<file path="src/rtl/cl_serial_pkg.sv">
// Shared definitions for the Camera Link serial (SerTC/SerTFG) UART blocks.
package cl_serial_pkg;

  // Default width of the measured bit period and the bit-period down counter.
  localparam int BAUD_W_DEF = 16;

  // UART frame: 1 start bit, 8 data bits sent LSB first, 1 stop bit.
  localparam int         DATA_BITS = 8;
  localparam logic [2:0] LAST_BIT  = 3'(DATA_BITS - 1);

  // Receiver FSM states.
  typedef enum logic [2:0] {
    ST_IDLE  = 3'd0,
    ST_START = 3'd1,
    ST_DATA  = 3'd2,
    ST_STOP  = 3'd3,
    ST_BREAK = 3'd4
  } rx_state_e;

endpackage

</file>
<file path="src/rtl/cl_line_sync.sv">
// Camera Link LVDS control-line front end: differential receive, optional
// P/N swap, metastability synchroniser and falling-edge detect.
// Usable for SerTC as well as the CC1-4 camera control inputs.
module cl_line_sync #(
  parameter int SYNC_STAGES = 2
) (
  input  logic clk,
  input  logic rst,
  input  logic swap,
  input  logic pad_p,
  input  logic pad_n,
  output logic line,
  output logic fall
);

  logic                   ibuf_out;
  logic                   rx_raw;
  logic [SYNC_STAGES-1:0] sync;
  logic                   line_d;

  // Differential receiver model; a pair with no differential (both legs equal)
  // is forced to read as idle mark after the swap so it cannot fake a start bit.
  always_comb begin
    if (pad_p != pad_n) begin
      ibuf_out = pad_p;
    end else begin
      ibuf_out = ~swap;
    end
    rx_raw = ibuf_out ^ swap;
  end

  // Synchroniser chain and one-cycle delayed copy; both preset to idle mark.
  always_ff @(posedge clk) begin
    if (rst) begin
      sync   <= '1;
      line_d <= 1'b1;
    end else begin
      sync   <= {sync[SYNC_STAGES-2:0], rx_raw};
      line_d <= sync[SYNC_STAGES-1];
    end
  end

  assign line = sync[SYNC_STAGES-1];
  assign fall = line_d & ~line;

endmodule

</file>
<file path="src/rtl/cl_serial_in.sv">
// Camera Link SerTC receiver: 8N1 UART, LSB first, mid-bit sampling with the
// shared measured_baud bit period. Good bytes go to the command RX FIFO.
module cl_serial_in
  import cl_serial_pkg::*;
#(
  parameter int SYNC_STAGES = 2,
  parameter int BAUD_W      = BAUD_W_DEF
) (
  input  logic              clk_fix,
  input  logic              rst_fix,
  input  logic [BAUD_W-1:0] measured_baud,
  input  logic              lvds_swap,
  input  logic              cl_sertc_p,
  input  logic              cl_sertc_n,
  input  logic              fifo_full,
  output logic              fifo_wen,
  output logic [7:0]        fifo_din,
  output logic              rx_busy,
  output logic              frame_err,
  output logic              overrun_err
);

  logic              rx_s;
  logic              fall;
  rx_state_e         state, state_nx;
  logic [BAUD_W-1:0] cnt, cnt_nx;
  logic [BAUD_W-1:0] baud_l, baud_nx;
  logic [2:0]        bit_idx, bit_nx;
  logic [7:0]        shreg, shreg_nx;
  logic              stop_sample;
  logic              wen_nx;
  logic              ferr_nx;
  logic              ovr_nx;
  logic [7:0]        din_nx;

  cl_line_sync #(
    .SYNC_STAGES (SYNC_STAGES)
  ) u_line_sync (
    .clk   (clk_fix),
    .rst   (rst_fix),
    .swap  (lvds_swap),
    .pad_p (cl_sertc_p),
    .pad_n (cl_sertc_n),
    .line  (rx_s),
    .fall  (fall)
  );

  // State and datapath registers; reset abandons any partial frame.
  always_ff @(posedge clk_fix) begin
    if (rst_fix) begin
      state   <= ST_IDLE;
      cnt     <= '0;
      baud_l  <= '0;
      bit_idx <= 3'd0;
      shreg   <= 8'h00;
    end else begin
      state   <= state_nx;
      cnt     <= cnt_nx;
      baud_l  <= baud_nx;
      bit_idx <= bit_nx;
      shreg   <= shreg_nx;
    end
  end

  // Next state: half-period wait to mid start bit, then one full period per bit.
  always_comb begin
    state_nx = state;
    cnt_nx   = cnt;
    baud_nx  = baud_l;
    bit_nx   = bit_idx;
    shreg_nx = shreg;
    case (state)
      ST_IDLE: begin
        if (fall && (measured_baud != '0)) begin
          state_nx = ST_START;
          cnt_nx   = measured_baud >> 1;
          baud_nx  = measured_baud;
        end else begin
          state_nx = ST_IDLE;
        end
      end
      ST_START: begin
        if (cnt != '0) begin
          cnt_nx = cnt - BAUD_W'(1);
        end else if (!rx_s) begin
          state_nx = ST_DATA;
          bit_nx   = 3'd0;
          cnt_nx   = baud_l;
        end else begin
          state_nx = ST_IDLE;   // start bit gone by mid-bit: glitch
        end
      end
      ST_DATA: begin
        if (cnt != '0) begin
          cnt_nx = cnt - BAUD_W'(1);
        end else begin
          shreg_nx[bit_idx] = rx_s;
          cnt_nx            = baud_l;
          if (bit_idx == LAST_BIT) begin
            state_nx = ST_STOP;
          end else begin
            bit_nx = bit_idx + 3'd1;
          end
        end
      end
      ST_STOP: begin
        if (cnt != '0) begin
          cnt_nx = cnt - BAUD_W'(1);
        end else if (rx_s) begin
          state_nx = ST_IDLE;   // re-arm at mid stop so the next start edge is caught
        end else begin
          state_nx = ST_BREAK;
        end
      end
      ST_BREAK: begin
        if (rx_s) begin
          state_nx = ST_IDLE;
        end else begin
          state_nx = ST_BREAK;
        end
      end
      default: begin
        state_nx = ST_IDLE;
      end
    endcase
  end

  // Output decode at the stop-bit sample point; write and error cases are exclusive.
  always_comb begin
    stop_sample = (state == ST_STOP) && (cnt == '0);
    wen_nx      = stop_sample &  rx_s & ~fifo_full;
    ovr_nx      = stop_sample &  rx_s &  fifo_full;
    ferr_nx     = stop_sample & ~rx_s;
    if (wen_nx) begin
      din_nx = shreg;
    end else begin
      din_nx = fifo_din;
    end
  end

  // Registered outputs: strobes are single-cycle, fifo_din holds between writes.
  always_ff @(posedge clk_fix) begin
    if (rst_fix) begin
      fifo_wen    <= 1'b0;
      fifo_din    <= 8'h00;
      rx_busy     <= 1'b0;
      frame_err   <= 1'b0;
      overrun_err <= 1'b0;
    end else begin
      fifo_wen    <= wen_nx;
      fifo_din    <= din_nx;
      rx_busy     <= (state_nx != ST_IDLE);
      frame_err   <= ferr_nx;
      overrun_err <= ovr_nx;
    end
  end

endmodule

</file>
<file path="config.mk">
export PLATFORM = asap7
export DESIGN_NAME = cl_serial_in
export DESIGN_NICKNAME = d
export VERILOG_FILES = /design/src/rtl/cl_serial_pkg.sv /design/src/rtl/cl_line_sync.sv /design/src/rtl/cl_serial_in.sv
export SDC_FILE = /design/constraint.sdc
export NUM_CORES = 1
export LEC_CHECK = 0
export BUFFER_PORTS_ARGS = -buffer_cell BUFx4_ASAP7_75t_R
export CORE_MARGIN = 1.2
export CORE_UTILIZATION = 50
export CORNER = WC
export DETAILED_ROUTE_END_ITERATION = 7
export GPL_ROUTABILITY_DRIVEN = 0
export GPL_TIMING_DRIVEN = 0
export HOLD_SLACK_MARGIN = 3.0
export PLACE_DENSITY_LB_ADDON = 0.15
export SLEW_MARGIN = 5
export SYNTH_ARGS = -nofsm -noshare
export SYNTH_HDL_FRONTEND = slang
export SYNTH_SLANG_ARGS = --single-unit
</file>
<file path="constraint.sdc">
# times in ps, capacitances in fF
create_clock -name clk_fix -period 620 [get_ports clk_fix]
set_clock_uncertainty 5 [all_clocks]
set_input_delay 31 -clock clk_fix [delete_from_list [all_inputs] [get_ports clk_fix]]
set_output_delay 31 -clock clk_fix [all_outputs]
set_load 2 [all_outputs]
</file>
=== Word-level counts from Yosys, hierarchy flattened ===
Cells that the tools add are included.

* $add $sub $neg: 2
* Magnitude comparators: 2
* Equality and inequality tests: 13
* Mux-type cells: 23
* Bitwise operators: 10
* Reduce and logical (&&, ||, !) cells: 14

{| class="wikitable"
|+ Operators with widths
! kind !! count
|-
| $mux 16 || 5
|-
| $pmux 16 s4 || 1
|-
| $reduce_bool 16->1 || 2
|-
| $mux 3 || 9
|-
| $logic_not 16->1 || 1
|-
| $sub 16x1->16 const B || 1
|-
| $pmux 3 s5 || 1
|-
| $ne 2x2->1 const B || 6
|-
| $bwmux 8 || 1
|-
| $eq 3x2->1 const B || 2
|-
| $eq 3x3->1 const B || 2
|-
| $pmux 3 s2 || 1
|-
| $and 1x1->1 || 5
|-
| $reduce_and 5->1 || 1
|-
| $lt 3x4->1 const B || 1
|-
| $not 1->1 || 4
|-
| $reduce_and 2->1 || 2
|-
| $reduce_and 4->1 || 1
|-
| $reduce_bool 4->1 || 1
|-
| $add 3x1->3 const B || 1
|-
| $demux 1 s3 || 1
|-
| $eq 3x1->1 const B || 1
|-
| $ge 3x1->1 const B || 1
|-
| $logic_and 1x1->1 || 3
|-
| 8 further kinds || 10
|}

* Register bits after elaboration: 61
* Input bits: 22
* Output and inout bits: 12
* Word-level logic and storage cells: 76

=== Depth between registers and ports, before layout ===
Gate-level depths: netlist of run 1.

* Depth in word-level cells: 6
* Gate-level depth with buffers: 9
* Depth with buffers taken out: 6

=== Cells and area by module ===
From an unflattened synthesis of run 1, not the netlist that was laid out.

* Cells, all modules: 397
* Area, all modules: 49.689 um^2

{| class="wikitable"
|+ By module, submodules not included
! module !! times used !! cells each !! area an instance (um^2) !! seq. area each (um^2)
|-
| cl_serial_in || 1 || 385 || 48.056 || 16.913
|-
| cl_line_sync || 1 || 12 || 1.633 || 0.875
|}

=== Least setup slack after synthesis of run 1 ===
Ideal clock, no wire load.

* Kind: register -> register
* Start: reg cnt[4]
* End: reg cnt[0]
* Setup time: 29.8 ps
* Data arrival time: 454.0 ps
* Data required time: 585.2 ps
* Slack: 131.2 ps
* Cell stages (with the launch flop): 9
* Path buffers: 2
* Clock period less this slack: 488.8 ps
* Path through: DFFHQNx1 AND4x2 AND4x2 BUFx6f AND3x4 BUFx12f AOI22x1 OA211x2 AOI211x1

* Cells in the longest elaborated chain, start to end: 3
* Elaborated cells between the ends (all ways): 7
* Those cells by class: eq/ne: 2; mux: 3; reduce/logical: 2

{| class="wikitable"
|+ Ends and longest elaborated chain
! item !! line !! text
|-
| start, declared || cl_serial_in.sv:26 || <nowiki>logic [BAUD_W-1:0] cnt, cnt_nx;</nowiki>
|-
| start signal, assigned || cl_serial_in.sv:58 || <nowiki>cnt <= cnt_nx;</nowiki>
|-
| $reduce_bool 16->1 * || cl_serial_in.sv:83, cl_serial_in.sv:94, cl_serial_in.sv:107 ||
|-
| $ne 3x3->1 (no source line), or another cell as far along || n/a ||
|-
| $reduce_and 4->1 (no source line) or $pmux 16 s4 (tied branches) || n/a ||
|}

Every way passes the cells marked *; elsewhere a longest branch is shown, timed or not.
A chain may end at the register's enable or synchronous reset.

=== Worst setup path in the final report of run 1 ===
* Start: reg cnt[8]
* End: reg cnt[2]

The elaborated chain is that of the path after synthesis.

==> flow_metrics.env, run 1 <==
export IMPL_ys_async_sr_fraction_pct=0
export IMPL_swShare_pct=29.4
export IMPL_clock_power_share_pct=32.7
export IMPL_nets=476
export IMPL_design_core_area_um2=96.6
export IMPL_syn_area_um2=49.9
export IMPL_ys_seq_elements=61
export IMPL_cts_sink_count=61
export IMPL_cts_max_level=3
export IMPL_pre_cts_slack_ps=89.8
export IMPL_drive_gt1_share_pct=44.4
export IMPL_fill_cells=545
export IMPL_ys_seq_area_share_pct=35.6
export IMPL_setup_slack_ps=65.6
export IMPL_cts_root_buffer="BUFx2"
export IMPL_ir_worst_vdd_uv=1550
export IMPL_p_leak_nw=829
export IMPL_internal_power_uw=157
export IMPL_end_kind="flip-flop"
export IMPL_holdCritPathClass="in2reg"
export IMPL_cts_clk_slew_worst_paths_ps=57
export IMPL_power_frac_comb_pct=22.9
export IMPL_cp_max_fo=10
export IMPL_grt_pass1_vias=3361
export IMPL_yosysWarnings=1
export IMPL_p_per_area_nw_per_um2=3790
export IMPL_die_area_um2=154
export IMPL_insertion_delay_ps=98
export IMPL_cts_tree="built"
export IMPL_ys_types=35
export IMPL_io_buffers=33
export IMPL_via_count=3581
export IMPL_die_y_um=12.4
export IMPL_relSlewSlack_pct=64.3
export IMPL_area_growth_syn_to_layout_pct=18.2
export IMPL_overflow=0
export IMPL_start_util_pct=51.7
export IMPL_grt_max_degree=13
export IMPL_drtIter0Drc=96
export IMPL_drt_pass1_iterations=2
export IMPL_finalSetupViolCount=0
export IMPL_grt_pass1_wl_mm=1.53
export IMPL_std_cell_rows=36
export IMPL_yosys_area_top_type="DFFHQNx1"
export IMPL_arrival_ps=619
export IMPL_drc=0
export IMPL_reg2reg_from="cnt[8]"
export IMPL_ioPinCount=34
export IMPL_switching_power_uw=65.9
export IMPL_ys_top_cells_by_area="DFFHQNx1, OA211x2, NAND2x1, BUFx2, AOI211x1"
export IMPL_crit_path_start="cnt[8]"
export IMPL_dp_hpwl_um=682
export IMPL_drv_cap=0
export IMPL_cts_buffers=9
export IMPL_rsz0062_at_grt="false"
export IMPL_ys_flop_type="DFFHQNx1"
export IMPL_critical_path_class="reg2reg"
export IMPL_syn_area_per_cell_um2=0.129
export IMPL_die_w_um=12.4
export IMPL_fin_setup_tns_ps=0
export IMPL_netlist_instances=388
export IMPL_critPathRequiredTime_ps=685
export IMPL_timing_final_crit_share_pct=89.4
export IMPL_routedWlPerCell_um=1.79
export IMPL_report_final_slew_viol_count=0
export IMPL_post_route_min_period_ps=554
export IMPL_synth_nets=410
export IMPL_track_usage_pct=7.76
export IMPL_seqPwrFrac_pct=44.4
export IMPL_diodes=0
export IMPL_synth_top_area_share_pct=35.6
export IMPL_synth_common_cells="DFFHQNx1, OA211x2, BUFx2, NAND2x1, INVx1"
export IMPL_max_freq_mhz=1800
export IMPL_startpoint_type="flip-flop"
export IMPL_outcome="finished clean"
export IMPL_yosysMostFrequentCell="DFFHQNx1"
export IMPL_finalHoldViolCount=0
export IMPL_wirelength_um=953
export IMPL_clockBufferDepth=2
export IMPL_hp_start="rst_fix"
export IMPL_tightest_slew_ps=114
export IMPL_avgViaCountPerCell=6.74
export IMPL_final_antenna_net_count=0
## flip-flops by register name, summed over array words and instances, names as in the netlist
| signal | cells |
|---|---|
| rx_busy | 1 |
| baud_l | 16 |
| fifo_wen | 1 |
| u_line_sync.line_d | 1 |
| overrun_err | 1 |
| shreg | 8 |
| bit_idx | 3 |
| frame_err | 1 |
| fifo_din | 8 |
| u_line_sync.sync | 2 |
| state | 3 |
| cnt | 16 |
## metrics by stage
step           util, %  hold WS, ps  power, mW  std cells  cell area (um^2)
6_report          61.1         10.0      0.224        531              59.0
3_5_place_dp      57.4         64.5      0.153        493              55.4
4_1_cts           60.4         3.24      0.224        522              58.4
3_3_place_gp      57.4         63.9      0.152        493              55.4
5_1_grt           61.1         3.82      0.230        531              59.0
2_1_floorplan        -         48.4      0.144        388              49.9
## cell usage in the layout (no fill, tap or decap), drive strengths merged, types with 5 or more instances in the layout
cell	netlist	routed
OR3	8	8
BUF	59	126
DFFHQN	61	61
AOI211	16	16
OR4	5	5
AOI21	5	5
AND2	8	8
AND3	12	12
AND4	15	15
INV	45	48
XNOR2	6	6
AOI22	14	14
OAI21	9	9
OA211	48	48
NOR2	11	11
NAND2	48	48
## routing by layer
metal | track usage (%) | routed length, um | vias to the layer above
M1 | - | - | 1453
M2 | 16.7 | 372 | 1952
M3 | 16.4 | 499 | 145
M4 | 2.38 | 58 | 31
M5 | 2.13 | 23 | 0
M6 | 0 | 0 | 0
M7 | 0 | 0 | -
## logic make-up after synthesis
group                  Yosys count  share of synthesized area (%)
AND/OR/NAND/NOR                116                           22.4
buffers and inverters          104                           13.8
AO/OA/AOI/OAI                   99                           25.6
flip-flops                      61                           35.6
XOR/XNOR                         8                           2.57
## cell type report
class	instances	area (um^2)	share of cell area, %
Tap cell	72	2.10	3.56
Timing Repair Buffer	55	4.97	8.42
Sequential cell	61	17.8	30.1
Clock inverter	4	0.612	1.04
Buffer	59	4.94	8.37
Inverter	45	1.97	3.33
Multi-Input combinational cell	223	25.2	42.7
Clock buffer	12	1.41	2.40
## power by group through the flow
stage	Combinational [mW]	Sequential, mW	Clock, mW
final	0.0513	0.0994	0.0732
after global routing	0.0535	0.0997	0.0771
after CTS	0.0504	0.0994	0.0739
after detailed placement	0.0492	0.103	0
after global placement	0.0488	0.103	0
after floorplan	0.0412	0.103	0
## path summary, 6_finish.rpt
| check | slack, ps | cells after the start | to |
|---|---|---|---|
| setup reg to reg | 66 | 8 | cnt[2] |
| hold reg to reg | 64 | 1 | u_line_sync.sync[1] |
| setup / recovery | 66 | 8 | cnt[2] |
| hold / removal | 10 | 4 | u_line_sync.line_d |
## worst max-delay path, stage by stage (launching register included)
cell and delay [ps]:
DFFHQNx1 117, AND4x1 81, AND4x2 74, BUFx6f 42, NAND2x2 22, NAND3x2 56, NOR2x2 51, BUFx6f 46
AOI211x1 24
## timing repair
| item | CTS | global route |
|---|---|---|
| endpoints found under the hold margin | 17 | 10 |
| hold buffers | 13 | 9 |
| resized for setup | 0 | 0 |
| setup buffers | 0 | 0 |
(Power assumes the default switching activity.)
==> inputs of run 2 (changes only) <==
--- a/config.mk
+++ b/config.mk
@@ -6,8 +6,10 @@
 export NUM_CORES = 1
 export LEC_CHECK = 0
 export BUFFER_PORTS_ARGS = -buffer_cell BUFx4_ASAP7_75t_R
+export CELL_PAD_IN_SITES_DETAIL_PLACEMENT = 2
+export CELL_PAD_IN_SITES_GLOBAL_PLACEMENT = 2
 export CORE_MARGIN = 1.2
-export CORE_UTILIZATION = 50
+export CORE_UTILIZATION = 43
 export CORNER = WC
 export DETAILED_ROUTE_END_ITERATION = 7
 export GPL_ROUTABILITY_DRIVEN = 0
==> constraint.sdc (replaced) <==
# times in ps, capacitances in fF
create_clock -name clk_fix -period 681 [get_ports clk_fix]
set_clock_uncertainty 5 [all_clocks]
set_input_delay 34.05 -clock clk_fix [delete_from_list [all_inputs] [get_ports clk_fix]]
set_output_delay 34.05 -clock clk_fix [all_outputs]
set_load 2 [all_outputs]
==> flow_metrics.env, run 2 (synthesis gave the netlist of run 1 again) <==
export IMPL_cts_setup_buffers=0
export IMPL_cts_root_buffer="BUFx4"
export IMPL_p_per_area_nw_per_um2=3610
export IMPL_outcome="finished clean"
export IMPL_cp_max_fo=10
export IMPL_cts_tree="built"
export IMPL_post_route_min_period_ps=551
export IMPL_grt_max_degree=11
export IMPL_arrival_ps=611
export IMPL_rsz0062_at_grt="false"
export IMPL_grt_pass1_wl_mm=1.82
export IMPL_finish_utilization_pct=51.4
export IMPL_insertion_delay_ps=92
export IMPL_startpoint_type="flip-flop"
export IMPL_postLayoutCellArea_um2=57.9
export IMPL_p_total_uw=209
export IMPL_ir_worst_vdd_uv=2000
export IMPL_timing_final_crit_share_pct=80.9
export IMPL_avgViaCountPerCell=6.79
export IMPL_via_count=3523
export IMPL_overflow=0
export IMPL_grt_pass1_vias=3614
export IMPL_drive_gt1_share_pct=42.2
export IMPL_holdCritPathClass="in2reg"
export IMPL_start_util_pct=44.3
export IMPL_relSlewSlack_pct=62.5
export IMPL_drt_pass1_iterations=4
export IMPL_final_common_cell="DFFHQNx1"
export IMPL_cts_clk_slew_worst_paths_ps=31
export IMPL_tightest_slew_ps=120
export IMPL_drc=0
export IMPL_dpl_cell_area_um2=55.6
export IMPL_std_cell_rows=39
export IMPL_die_w_um=13.2
export IMPL_hp_start="lvds_swap"
export IMPL_drv_cap=0
export IMPL_clockBufferDepth=2
export IMPL_end_kind="flip-flop"
export IMPL_fin_setup_tns_ps=0
export IMPL_finalSetupViolCount=0
export IMPL_wirelength_mm=1.12
export IMPL_design_core_area_um2=113
export IMPL_nets=458
export IMPL_dr_wl_m4_um=42
export IMPL_layout_common_cells="DFFHQNx1, BUFx2, OA211x2, NAND2x1, INVx1"
export IMPL_cts_max_level=3
export IMPL_track_usage_pct=8.19
export IMPL_finalHoldViolCount=0
export IMPL_diodes=0
export IMPL_whs_ps=15.4
export IMPL_p_leak_nw=816
export IMPL_die_y_um=13.2
export IMPL_m3_length_um=593
export IMPL_area_growth_syn_to_layout_pct=15.9
export IMPL_cts_buffers=9
export IMPL_max_freq_mhz=1820
export IMPL_cts_sink_count=61
export IMPL_io_buffers=33
export IMPL_m2Wirelength_um=451
export IMPL_die_area_um2=174
export IMPL_ioPinCount=34
export IMPL_critical_path_class="reg2reg"
export IMPL_crit_path_start="cnt[4]"
export IMPL_critPathRequiredTime_ps=742
export IMPL_reg_largest_list="baud_l (16), cnt (16)"
export IMPL_drtIter0Drc=71
export IMPL_dp_hpwl_um=812
export IMPL_report_final_slew_viol_count=0
export IMPL_final_antenna_net_count=0
export IMPL_reg2reg_from="cnt[4]"
export IMPL_routedWlPerCell_um=2.17
==> run 2: cell count changes in the layout (fill, tap and decap cells not counted) <==
cell	previous run	this run
CKINVDCx5p33	1	0
BUFx2	78	52
INVx6	1	0
INVx5	1	0
BUFx4	33	42
BUFx10	1	4
BUFx24	1	0
==> run 2: area by class of cell <==
type | instances | area [um^2]
buffer | 59 | 4.94
sequential | 61 | 17.8
multi-input combinational | 223 | 25.2
clock buffer | 15 | 1.92
inverter | 45 | 1.97
tap | 78 | 2.27
fill | 777 | 54.7
timing repair buffer | 37 | 3.66
clock inverter | 1 | 0.0729
==> run 2: per-layer routing <==
layer,global-route usage [%],vias to the layer above,share of wire (%)
M4,2.18,37,3.7
M2,16.5,1961,40
M1,-,1417,-
M5,3.13,2,3.2
M3,17.8,106,53
M6,0,0,0
M7,0,-,0
==> run 2: power breakdown <==
part / switching [mW] / total [mW] / internal [mW]
Sequential: 0.00303 / 0.0910 / 0.0878
Combinational: 0.0226 / 0.0460 / 0.0228
Clock: 0.0308 / 0.0722 / 0.0413
Total: 0.0564 / 0.209 / 0.152
==> run 2: per-stage QoR <==
| stage | setup WS, ps | std cells |
|---|---|---|
| 2_1_floorplan | 192 | 388 |
| 3_3_place_gp | 146 | 499 |
| 3_5_place_dp | 143 | 499 |
| 4_1_cts | 134 | 519 |
| 5_1_grt | 112 | 519 |
| 6_report | 130 | 519 |
==> run 2: timing repair <==
item / in CTS / in global routing
setup endpoints to repair: 0 / 0
gates resized for setup: 0 / 0
hold buffers: 4 / 0
hold endpoints to repair: 3 / 0
==> run 2: worst paths after layout <==
kind | end | slack, ps | cells after the start
worst max-delay path | cnt[11] | 130 | 8
worst min-delay path | u_line_sync.sync[0] | 15 | 4
worst min register to register | u_line_sync.sync[1] | 64 | 1
worst max register to register | cnt[11] | 130 | 8
==> run 2: critical path: stages (launching register included) <==
cell	delay (ps)
DFFHQNx1	112
AND4x2	81
AND4x2	73
BUFx6f	43
NAND2x2	23
NAND3x2	57
NOR2x2	51
BUFx6f	47
AOI211x1	26
